File: src/rtl/fifo_write_arbiter.sv
// Round-robin arbiter sharing one FIFO write port among REQS valid/ready producers, BURST words per grant.
// Optional macro FIFO_ARB_PRIO_EN: requester 0 always wins arbitration when the port is idle.
module fifo_write_arbiter #(
    parameter int REQS  = 4,
    parameter int BITS  = 32,
    parameter int BURST = 4
) (
    input  logic                 clk,
    input  logic                 reset,
    input  logic [REQS-1:0]      req_valid,
    input  logic [REQS*BITS-1:0] req_data,
    output logic [REQS-1:0]      req_ready,
    input  logic                 fifo_full,
    output logic                 fifo_write_en,
    output logic [BITS-1:0]      fifo_data,
    output logic [REQS-1:0]      grant,
    output logic                 busy
);
    localparam int IW = (REQS > 1) ? $clog2(REQS) : 1;
    localparam int BW = (BURST > 1) ? $clog2(BURST) : 1;

    typedef enum logic {IDLE, BUSY} state_t;

    state_t        state, state_n;
    logic [IW-1:0] owner, owner_n;
    logic [IW-1:0] last, last_n;
    logic [BW-1:0] beat, beat_n;
    logic [IW-1:0] pick, cand;
    logic          found;
    logic          xfer;

    always_ff @(posedge clk or negedge reset) begin
        if (!reset) begin
            state <= IDLE;
            owner <= '0;
            last  <= IW'(REQS - 1);
            beat  <= '0;
        end else begin
            state <= state_n;
            owner <= owner_n;
            last  <= last_n;
            beat  <= beat_n;
        end
    end

    // Scan upward from the slot after the previous winner, wrapping at REQS.
    always_comb begin
        pick  = last;
        cand  = '0;
        found = 1'b0;
        for (int k = 1; k <= REQS; k++) begin
            cand = IW'((int'(last) + k) % REQS);
            if (!found && req_valid[cand]) begin
                pick  = cand;
                found = 1'b1;
            end
        end
`ifdef FIFO_ARB_PRIO_EN
        if (req_valid[0]) begin
            pick = '0;
        end
`else
`endif
    end

    assign xfer = (state == BUSY) && req_valid[owner] && !fifo_full;

    always_comb begin
        state_n = state;
        owner_n = owner;
        last_n  = last;
        beat_n  = beat;
        case (state)
            IDLE: begin
                if (|req_valid) begin
                    state_n = BUSY;
                    owner_n = pick;
                    last_n  = pick;
                    beat_n  = '0;
                end
            end
            BUSY: begin
                if (!req_valid[owner]) begin
                    state_n = IDLE;
                end else if (xfer) begin
                    if (beat == BW'(BURST - 1)) begin
                        state_n = IDLE;
                    end else begin
                        beat_n = beat + 1'b1;
                    end
                end
            end
            default: state_n = IDLE;
        endcase
    end

    // Port outputs only exist while a producer owns the port.
    always_comb begin
        req_ready     = '0;
        grant         = '0;
        fifo_write_en = 1'b0;
        fifo_data     = '0;
        busy          = (state == BUSY);
        if (state == BUSY) begin
            grant[owner]     = 1'b1;
            req_ready[owner] = !fifo_full;
            fifo_write_en    = xfer;
            fifo_data        = req_data[int'(owner)*BITS +: BITS];
        end
    end
endmodule
File: config.mk
export PLATFORM = ihp-sg13g2
export DESIGN_NAME = fifo_write_arbiter
export DESIGN_NICKNAME = d
export VERILOG_FILES = /design/src/rtl/fifo_write_arbiter.sv
export SDC_FILE = /design/constraint.sdc
export NUM_CORES = 1
export LEC_CHECK = 0
export BUFFER_PORTS_ARGS = -buffer_cell sg13g2_buf_2
export CAP_MARGIN = 20
export CORE_ASPECT_RATIO = 1.75
export CORE_MARGIN = 24
export CORE_UTILIZATION = 39
export CTS_CLUSTER_DIAMETER = 120
export DETAILED_ROUTE_END_ITERATION = 12
export GPL_TIMING_DRIVEN = 0
export PLACE_DENSITY = 0.82
export SLEW_MARGIN = 20
export SYNTH_ARGS = -nofsm -noshare
export SYNTH_HDL_FRONTEND = slang
export SYNTH_SLANG_ARGS = --single-unit
File: constraint.sdc
create_clock -name clk -period 1.4 [get_ports clk]
set_clock_uncertainty 0.1 [all_clocks]
set_input_delay 0.14 -clock clk [delete_from_list [all_inputs] [get_ports clk]]
set_output_delay 0.14 -clock clk [all_outputs]
set_load 0.1 [all_outputs]
### Word level (Yosys, flattened, before mapping)

Cells that the tools add are included.

* flip-flop bits (word level): 7
* input port bits: 135
* output and inout bits: 42

* add/subtract/negate cells: 5
* order comparisons: 6
* eq/ne operators: 5
* shift-type cells: 1
* multiplexer cells: 33
* bitwise operators: 2
* reductions and logical operators: 13

Operator list (count)
* indexed part select 128 x 8 -> 32 bit: 1
* two-way mux 32 bit: 1
* two-way mux 2 bit: 8
* less-than comparator 2 x 3 -> 1 bit, second input constant: 5
* two-way mux 1 bit: 14
* binary-select mux 1 bit (select 2 bit): 5
* two-way mux 4 bit: 2
* adder 2 x 1 -> 2 bit, second input constant: 3
* logical AND 1 bit: 6
* adder 2 bit, second input constant: 2
* bitwise AND 4 bit: 1
* zero test 1 bit: 4
* != test 2 x 1 -> 1 bit, second input constant: 2
* != test 2 bit, second input constant: 2
* case mux 2 bit (2 select lines): 1
* AND reduction 4 bit: 1
* OR reduction 4 bit: 1
* demux 1 bit (select 2 bit): 1
* == test 2 bit, second input constant: 1
* greater-or-equal comparator 2 x 1 -> 1 bit, second input constant: 1
* case mux 1 bit (2 select lines): 1
* AND reduction 2 bit: 1
* inverter 1 bit: 1

### Longest topological paths before layout

Gate-level depths: netlist of run 1.

* depth in word-level cells: 13
* depth in mapped cells: 7

### Worst setup path before layout of run 1

No wires, ideal clock.

* kind: register -> output
* start: register state, in the netlist busy
* end: output port req_ready[0]
* data arrival time: 1.998 ns
* slack: -0.838 ns
* cell stages (with the launch flop): 4
* cell sequence: dfrbpq_1 > buf_4 > inv_1 > nor4_1

* longest elaborated chain between the ends: 1

RTL lines
* from (decl): line 24 `state_t state, state_n;`
* from (signal assigned): line 39 `state <= state_n;`
* two-way mux 4 bit: line 104 `if (state == BUSY) begin`
* to (decl): line 12 `output logic [REQS-1:0] req_ready,`

Every way passes these cells.

### Final worst setup path of run 1

* start: register owner[0]
* end: output port fifo_data[25]

* longest elaborated chain between the ends: 2

RTL lines
* from (decl): line 25 `logic [IW-1:0] owner, owner_n;`
* from (signal assigned): line 40 `owner <= owner_n;`
* indexed part select 128 x 8 -> 32 bit: line 108 `fifo_data = req_data[int'(owner)*BITS +: BITS];`
* two-way mux 32 bit: line 104
* to (decl): line 15 `output logic [BITS-1:0] fifo_data,`

Every way passes these cells.

==> flow_summary.json, run 1 <==
{
  "status": "finished, violations left",
  "violations": "setup timing",
  "syn-num-nets": 285,
  "drtIter0Drc": 247,
  "cts_root_buffer": "buf_4",
  "endpoint_kind": "output port",
  "wl_metal4_um": 1140,
  "cts_buffer_depth": 2,
  "via_per_inst": 6.12,
  "synth-xor-area-share_pct": 1.07,
  "p_per_area_nw_per_um2": 1300,
  "total_power_mw": 6.81,
  "wl_per_cell_um": 40.1,
  "r2r-start": "last[0]$_DFFE_PN1P_",
  "vdd_ir_drop_max_uv": 10500,
  "reg2regPathDepth": 7,
  "htreeDepth": 1,
  "rows": 28,
  "max_clock_freq_mhz": 681,
  "grt_overflow_total": 0,
  "leakage_nw": 153,
  "start_util_pct": 40.9,
  "final_common_cell": "buf_2",
  "drc": 0,
  "fin_nets": 486,
  "seq_area_sq_um": 348,
  "power_frac_seq_pct": 6.9,
  "route.metal3.wl_um": 5060,
  "dr.max_layer_used": "Metal4",
  "io_pins": 177,
  "synth-compound-area-share_pct": 4.07,
  "path_max_fanout": 4,
  "postLayoutSetupSlackWorst_ns": -0.0692,
  "drtPass1Iterations": 4,
  "startpoint_type": "flip-flop",
  "worst_pin_slew_ns": 0.221,
  "worstSetupPathType": "reg2out",
  "multi_input_area_sq_um": 2100,
  "rsz0062_at_grt": "true",
  "synthTopCellsByArea": "mux4_1 (46%), dfrbpq_1 (13%), and2_1 (11%)",
  "synth_comb_area_leader": "multiplexers",
  "synth.avg_cell_area_sq_um": 18.1,
  "yosysTopAreaCellShare_pct": 46.2,
  "pwr-share-comb_pct": 91.1,
  "slew_viol_final": 0,
  "antenna_found_initial": 0,
  "slew-limit-headroom_pct": 91.2,
  "ys_ff_latch": 7,
  "hold_path.class": "in2async",
  "synth.area.mux_share_pct": 46.9,
  "grt_max_degree": 9,
  "die-area_sq_um": 17600,
  "fill_cells": 277,
  "core_sq_um": 6660,
  "grt_pass1_vias": 1979,
  "vias": 2143,
  "ys_types": 28,
  "swShare_pct": 51.5,
  "ant_nets": 0,
  "die_y_um": 158,
  "p_switching_mw": 3.51,
  "synth_top_area_cell": "mux4_1",
  "min_period_over_period_pct": 105,
  "cp.required_ns": 1.16,
  "drive_above_1_share_pct": 62.3,
  "ys_seq_area_share_pct": 12.6,
  "intPower_mw": 3.30,
  "max-cap-violations": 0,
  "clockPowerShare_pct": 1.9,
  "ctsHoldBuffers": 0,
  "arrival_ns": 1.23,
  "fin_crit_ns": 1.47,
  "totalWireLength_um": 14000,
  "setup_viol": 2,
  "wl_metal2_um": 7850,
  "yosysWarnings": 1,
  "hold_viol": 0,
  "routabilityCongestion": 0.636,
  "grt_pass1_wl_um": 17200,
  "synth-simple-area-share_pct": 23.7,
  "portBuffers": 176,
  "grt_use_total_pct": 9.30,
  "layout_common_cells": "buf_2 (150), buf_8 (33), mux4_1 (33)",
  "fp.dieW_um": 111,
  "r2r-end": "owner[0]$_DFFE_PN0P_",
  "drv_fanout": 0,
  "syn_inst": 150,
  "final_util_pct": 78.7,
  "cts_buffers": 3,
  "area_growth_pct": 92.5,
  "worstSkewPairLatency_ns": 0.16,
  "clock-sinks": 7,
  "well_tap_count": 0,
  "synth_area_sq_um": 2720,
  "rrSetupSlack_ns": 0.13,
  "dpl.hpwl_um": 10900,
  "cts_tree": "built",
  "antennaDiodeCount": 0,
  "path_clk_slew_ns": 0.03
}
[cell type report]
class / instances / share of cell area (%)
plain buffers: 15 / 6.03
clock inverters: 1 / 0.104
inverters: 7 / 0.832
flip-flops and latches: 7 / 6.65
clock buffers: 3 / 0.832
repair buffers: 197 / 45.5
multi-input cells: 120 / 40.1
[cells by family after synthesis]
group / count (synthesis)
mux: 34
buf+inv: 23
flops: 7
xor+xnor: 2
simple gates: 73
compound gates: 11
[worst max-delay path by stage]
stage / start / slack [ns] / endpoint
after floorplan: busy$_DFF_PN0_ / 0.009 / grant[1]
after global placement: owner[1]$_DFFE_PN0P_ / 0.18 / fifo_data[0]
after detailed placement: owner[0]$_DFFE_PN0P_ / -0.62 / fifo_data[28]
after CTS: owner[0]$_DFFE_PN0P_ / -0.01 / fifo_data[28]
after global routing: owner[0]$_DFFE_PN0P_ / -0.1 / fifo_data[25]
final: owner[0]$_DFFE_PN0P_ / -0.07 / fifo_data[25]
[cells in the mapped netlist]
cell / n
or2_1: 3
mux2_1: 1
a22oi_1: 2
xnor2_1: 1
nand3_1: 3
and2_1: 33
o21ai_1: 5
xor2_1: 1
nor3_1: 3
nor2b_1: 3
a21oi_1: 2
nor2_1: 9
nor4_1: 1
nand2_1: 10
mux4_1: 33
buf_8: 4
buf_16: 2
nand3b_1: 1
nand4_1: 2
nand2b_1: 3
a21o_1: 2
buf_2: 4
inv_1: 7
buf_4: 2
and2_2: 1
buf_1: 4
dfrbpq_1: 7
nand2b_2: 1
[power by group through the flow]
stage | clock network [mW] | logic (mW) | registers [mW]
3_5_place_dp | 0 | 5.05 | 0.456
2_1_floorplan | 0 | 4.03 | 0.494
3_3_place_gp | 0 | 4.88 | 0.450
5_1_grt | 0.142 | 6.40 | 0.478
6_report | 0.130 | 6.21 | 0.473
4_1_cts | 0.132 | 5.76 | 0.456
[per-layer routing]
layer | global-route usage, % | up-vias
Metal5 | 0 | -
Metal4 | 0.210 | 0
Metal3 | 12.2 | 107
Metal2 | 26.4 | 1040
Metal1 | - | 996
[state kept, by name, summed over array words and instances, names as in the netlist]
name   flops
beat       2
last       2
owner      2
busy       1
[timing repair]
action | in CTS | in global routing
endpoints found under the hold margin | 0 | 0
pin swaps | 0 | 1
setup endpoints to repair | 39 | 33
gates resized for setup | 67 | 29
setup buffers | 3 | 3
[per-stage QoR]
| stage | setup WS [ns] | cell area [sq um] | hold WS [ns] | std cells | setup TNS, ns |
|---|---|---|---|---|---|
| 6_report | -0.0692 | 5240 | 0.116 | 350 | -0.0713 |
| 5_1_grt | -0.0956 | 5240 | 0.117 | 350 | -0.385 |
| 4_1_cts | -0.0118 | 5010 | 0.113 | 348 | -0.0119 |
| 3_5_place_dp | -0.624 | 4470 | 0.210 | 341 | -7.49 |
| 3_3_place_gp | 0.184 | 4370 | 0.197 | 326 | 0 |
| 2_1_floorplan | 0.00935 | 2770 | 0.137 | 150 | 0 |
[worst max-delay path: stages (launching register included)]
cell and delay [ns]:
dfrbpq_2 0.23, buf_16 0.09, buf_16 0.06, buf_16 0.06, buf_2 0.11, mux4_1 0.29, and2_1 0.12, buf_8 0.11
No activity file was read; power rests on OpenSTA's default activity.
==> run 2, diff against run 1 <==
- ABC_AREA: unset -> 1
- CORE_ASPECT_RATIO: 1.75 -> unset
- CORE_UTILIZATION: 39 -> 36
==> flow_summary.json, run 2 <==
{
  "routabilityCongestion": 0.619,
  "start_util_pct": 38.0,
  "fp.dieW_um": 128,
  "ant_nets": 0,
  "path_clk_slew_ns": 0.04,
  "max_clock_freq_mhz": 704,
  "leakage_nw": 128,
  "cts_buffer_depth": 2,
  "drv_fanout": 0,
  "worstSkewPairLatency_ns": 0.16,
  "vias": 2920,
  "dpl.hpwl_um": 11300,
  "synth_area_sq_um": 2290,
  "syn-num-nets": 363,
  "synth.avg_cell_area_sq_um": 10.1,
  "synthFlopType": "dfrbpq_1",
  "synth_top_area_cell": "a22oi_1",
  "grt_use_total_pct": 10.9,
  "hold_ws_ns": 0.110,
  "area_growth_pct": 119,
  "startpoint_type": "flip-flop",
  "antennaDiodeCount": 0,
  "path_max_fanout": 8,
  "wl_metal4_um": 1900,
  "cts_buffers": 3,
  "r2r-end": "last[1]$_DFFE_PN1P_",
  "ys_types": 18,
  "p_per_area_nw_per_um2": 1310,
  "postLayoutSetupSlackWorst_ns": -0.0210,
  "worst_pin_slew_ns": 0.225,
  "slew-limit-headroom_pct": 91.0,
  "arrival_ns": 1.18,
  "ys_ff_latch": 7,
  "wl_metal2_um": 7370,
  "synth_common_cells": "a22oi_1 (64), a21oi_1 (37), nand2_1 (37), nor2_1 (21), inv_1 (20)",
  "reg2regPathDepth": 10,
  "grt_overflow_total": 0,
  "htreeDepth": 1,
  "wl_per_cell_um": 35.9,
  "cts_root_buffer": "buf_4",
  "endpoint_kind": "output port",
  "rrSetupSlack_ns": 0.11,
  "fin_crit_ns": 1.42,
  "synthTopCellsByArea": "a22oi_1 (30%), dfrbpq_1 (15%), a21oi_1 (15%)",
  "yosysMostFrequentCell": "a22oi_1",
  "route.metal3.wl_um": 6410,
  "worstSetupPathType": "reg2out",
  "setup_viol": 4,
  "die-area_sq_um": 16300,
  "syn_inst": 228,
  "rsz0062_at_grt": "true",
  "die_y_um": 128,
  "final_cell_area_sq_um": 5020,
  "clock-sinks": 7,
  "yosysChipArea_sq_um": 2290,
  "placed_area_sq_um": 4190,
  "total_power_mw": 6.60,
  "top_regs": "beat x2, last x2, owner x2",
  "totalWireLength_um": 15800,
  "final_common_cell": "buf_2",
  "yosysTopAreaCellShare_pct": 30.3,
  "drc": 0,
  "drtIter0Drc": 305,
  "well_tap_count": 0,
  "slew_viol_final": 0,
  "min_period_over_period_pct": 102,
  "core_sq_um": 6020,
  "ys_seq_area_share_pct": 15.0,
  "cts_tree": "built",
  "hold_viol": 0,
  "ctsHoldBuffers": 0,
  "drive_above_1_share_pct": 58.8,
  "portBuffers": 176,
  "fin_nets": 575,
  "layout_common_cells": "buf_2 (160), a22oi_1 (64), buf_8 (37)",
  "via_per_inst": 6.65,
  "drtPass1Iterations": 4,
  "yosysWarnings": 1,
  "io_pins": 177,
  "max-cap-violations": 0,
  "status": "finished, violations left",
  "grt_pass1_wl_um": 19300,
  "hold_path.class": "in2async",
  "antenna_found_initial": 0,
  "violations": "setup timing",
  "rows": 20,
  "fill_cells": 225,
  "grt_max_degree": 9,
  "vdd_ir_drop_max_uv": 17000,
  "grt_pass1_vias": 2502,
  "r2r-start": "last[0]$_DFFE_PN1P_",
  "cp.required_ns": 1.16
}
## run 2: changes by cell type in the layout (fill, tap and decap cells not counted), moves of 10 or more
cell | previous run | this run
a21oi_2 | 0 | 31
a22oi_1 | 2 | 64
and2_1 | 31 | 0
buf_2 | 150 | 160
inv_1 | 7 | 18
mux4_1 | 33 | 0
nand2_1 | 10 | 35
nor2_1 | 7 | 18
## run 2: how the worst max path moves through the flow
stage	slack (ns)	to	cells after the start	from
global placement	-0.03	fifo_data[25]	6	owner[1]$_DFFE_PN0P_
finish	-0.02	fifo_data[30]	7	owner[1]$_DFFE_PN0P_
global route	-0.08	fifo_data[30]	7	owner[1]$_DFFE_PN0P_
detailed placement	-0.13	fifo_data[10]	7	owner[1]$_DFFE_PN0P_
floorplan	-0.14	fifo_data[21]	6	owner[0]$_DFFE_PN0P_
CTS	0.005	req_ready[2]	5	busy$_DFF_PN0_
## run 2: final cells by class
class	instances	area (sq um)	area share [%]
Inverter	20	118	2.35
Clock inverter	1	5.44	0.108
Sequential cell	7	348	6.94
Multi-Input combinational cell	184	1920	38.2
Clock buffer	3	43.5	0.868
Timing Repair Buffer	207	2430	48.4
Buffer	17	158	3.15
## run 2: worst max-delay path, stage by stage (launching register included)
cell and delay (ns):
dfrbpq_2 0.22, nand2_2 0.08, inv_2 0.07, buf_1 0.14
buf_4 0.15, a22oi_1 0.08, a21oi_1 0.13, buf_8 0.15
## run 2: cells by family after synthesis
logic type	synth area share, %
AO/OA/AOI/OAI	47.4
XOR/XNOR	1.27
buffers and inverters	10.9
flip-flops	15.0
AND/OR/NAND/NOR	25.5
## run 2: power by group
group | internal, mW | switching [mW]
Sequential | 0.420 | 0.0709
Clock | 0.0804 | 0.0516
Combinational | 2.02 | 3.95
## run 2: repair_timing
item                       4_1_cts  5_1_grt
setup buffers                    5        9
setup endpoints to repair       35       44
resized for setup               94       30
pin swaps                        2       14
## run 2: metrics by stage
stage                     setup TNS [ns]  cells  util [%]  setup WS, ns
after floorplan                    -1.44    228         -        -0.144
after global placement           -0.0944    404      67.4       -0.0281
after detailed placement           -2.47    421      69.5        -0.130
after CTS                              0    430      79.9       0.00470
after global routing              -0.678    439      83.3       -0.0809
final                            -0.0416    439      83.3       -0.0210
## run 2: metal layers
layer / GRT usage, % / share of wire, % / vias up
Metal1: - / - / 1266
Metal2: 28.8 / 47 / 1381
Metal3: 16.1 / 41 / 267
Metal4: 0.115 / 12 / 6
Metal5: 0 / 0.58 / -
==> run 3, diff against run 2 <==
- CORE_MARGIN: 24 -> 25
==> flow_summary.json, run 3 (synthesized netlist as in run 2, its figures left out) <==
{
  "status": "finished, violations left",
  "fp.dieW_um": 130,
  "layout_common_cells": "buf_2 (152), a22oi_1 (64), buf_8 (36)",
  "rows": 20,
  "top_regs": "beat x2, last x2, owner x2",
  "hold_ws_ns": 0.115,
  "drv_fanout": 0,
  "totalWireLength_um": 16100,
  "core_sq_um": 5990,
  "arrival_ns": 1.22,
  "placed_cells": 421,
  "cts_buffers": 3,
  "r2r-end": "last[1]$_DFFE_PN1P_",
  "cts_buffer_depth": 2,
  "setup_viol": 2,
  "worst_pin_slew_ns": 0.282,
  "io_pins": 177,
  "drc": 0,
  "worstSkewPairLatency_ns": 0.16,
  "cp.required_ns": 1.16,
  "max_clock_freq_mhz": 683,
  "path_max_fanout": 8,
  "worstSetupStartpoint": "owner[1]$_DFFE_PN0P_",
  "cts_tree": "built",
  "area_growth_pct": 118,
  "drtPass1Iterations": 6,
  "portBuffers": 176,
  "r2r-start": "last[0]$_DFFE_PN1P_",
  "reg2regPathDepth": 10,
  "min_period_over_period_pct": 105,
  "rrSetupSlack_ns": 0.12,
  "routabilityCongestion": 0.693,
  "max-cap-violations": 0,
  "grt_max_degree": 9,
  "startpoint_type": "flip-flop",
  "via_per_inst": 6.79,
  "start_util_pct": 38.3,
  "rsz0062_at_grt": "true",
  "die-area_sq_um": 16800,
  "htreeDepth": 1,
  "hold_viol": 0,
  "clock-sinks": 7,
  "antenna_found_initial": 0,
  "well_tap_count": 0,
  "slew_viol_final": 0,
  "postLayoutSetupSlackWorst_ns": -0.0646,
  "slew-limit-headroom_pct": 88.8,
  "path_clk_slew_ns": 0.03,
  "leakage_nw": 129,
  "p_per_area_nw_per_um2": 1310,
  "vias": 2981,
  "grt_pass1_vias": 2533,
  "grt_overflow_total": 0,
  "grt_pass1_wl_um": 20400,
  "wl_per_cell_um": 36.7,
  "die_y_um": 130,
  "hold_path.class": "in2async",
  "dpl.hpwl_um": 12100,
  "violations": "setup timing",
  "endpoint_kind": "output port",
  "grt_use_total_pct": 10.9,
  "fin_nets": 575,
  "vdd_ir_drop_max_uv": 10400,
  "drtIter0Drc": 379,
  "drive_above_1_share_pct": 56.9,
  "cts_root_buffer": "buf_4",
  "antennaDiodeCount": 0,
  "ant_nets": 0,
  "fin_crit_ns": 1.46,
  "dp_slack_ns": -0.130,
  "fin_cells": 439,
  "critPathCapture": "fifo_data[22]",
  "worstSetupPathType": "reg2out",
  "final_common_cell": "buf_2"
}
run 3: changes by cell type in the layout (fill, tap and decap cells not counted):
cell     before  now
a21oi_1       6    7
a21oi_2      31   30
inv_4         1    0
buf_2       160  152
inv_2         2    3
buf_4        12   14
buf_8        37   36
buf_1        18   25
run 3: area by class of cell:
type	instances	area, sq um
fillers	212	996
flip-flops and latches	7	348
inverters	20	114
plain buffers	17	152
repair buffers	207	2420
clock inverters	1	5.44
clock buffers	3	43.5
multi-input cells	184	1910
run 3: timing repair:
action | CTS | global route
hold buffers | 0 | 0
setup buffers | 5 | 9
pin swaps | 2 | 9
gates resized for setup | 89 | 26
setup endpoints to repair | 35 | 43
run 3: metrics by stage:
step / util [%] / area, sq um / setup TNS, ns / total power, mW
3_3_place_gp: 67.8 / 4060 / 0 / 4.98
6_report: 83.4 / 4990 / -0.0691 / 6.53
4_1_cts: 79.9 / 4780 / 0 / 6.15
5_1_grt: 83.4 / 4990 / -0.541 / 6.79
2_1_floorplan: - / 2470 / -1.44 / 4.02
3_5_place_dp: 69.9 / 4190 / -2.42 / 5.14
run 3: worst min path at each step:
stage	start	endpoint
2_1_floorplan	reset	beat[0]$_DFFE_PN0P_
3_3_place_gp	beat[0]$_DFFE_PN0P_	beat[0]$_DFFE_PN0P_
3_5_place_dp	beat[0]$_DFFE_PN0P_	beat[0]$_DFFE_PN0P_
4_1_cts	reset	last[0]$_DFFE_PN1P_
5_1_grt	reset	last[0]$_DFFE_PN1P_
6_report	reset	owner[1]$_DFFE_PN0P_
run 3: critical path, cell delays in order (launching register included):
cell and delay [ns]:
dfrbpq_2 0.22, nor2_2 0.12, buf_1 0.14, buf_4 0.14
a22oi_1 0.12, a21oi_1 0.17, buf_8 0.16
run 3: per-layer routing:
metal / vias up / track usage (%) / part of all wire, % / wire, um
Metal4: 14 / 0.344 / 10 / 1650
Metal3: 288 / 17.7 / 43 / 6940
Metal2: 1407 / 26.5 / 46 / 7450
Metal1: 1272 / - / - / -
Metal5: - / 0 / 0.50 / 80
run 3: report_power, final:
group / internal, mW / switching, mW
Combinational: 1.98 / 3.94
Clock: 0.0803 / 0.0462
Sequential: 0.420 / 0.0682
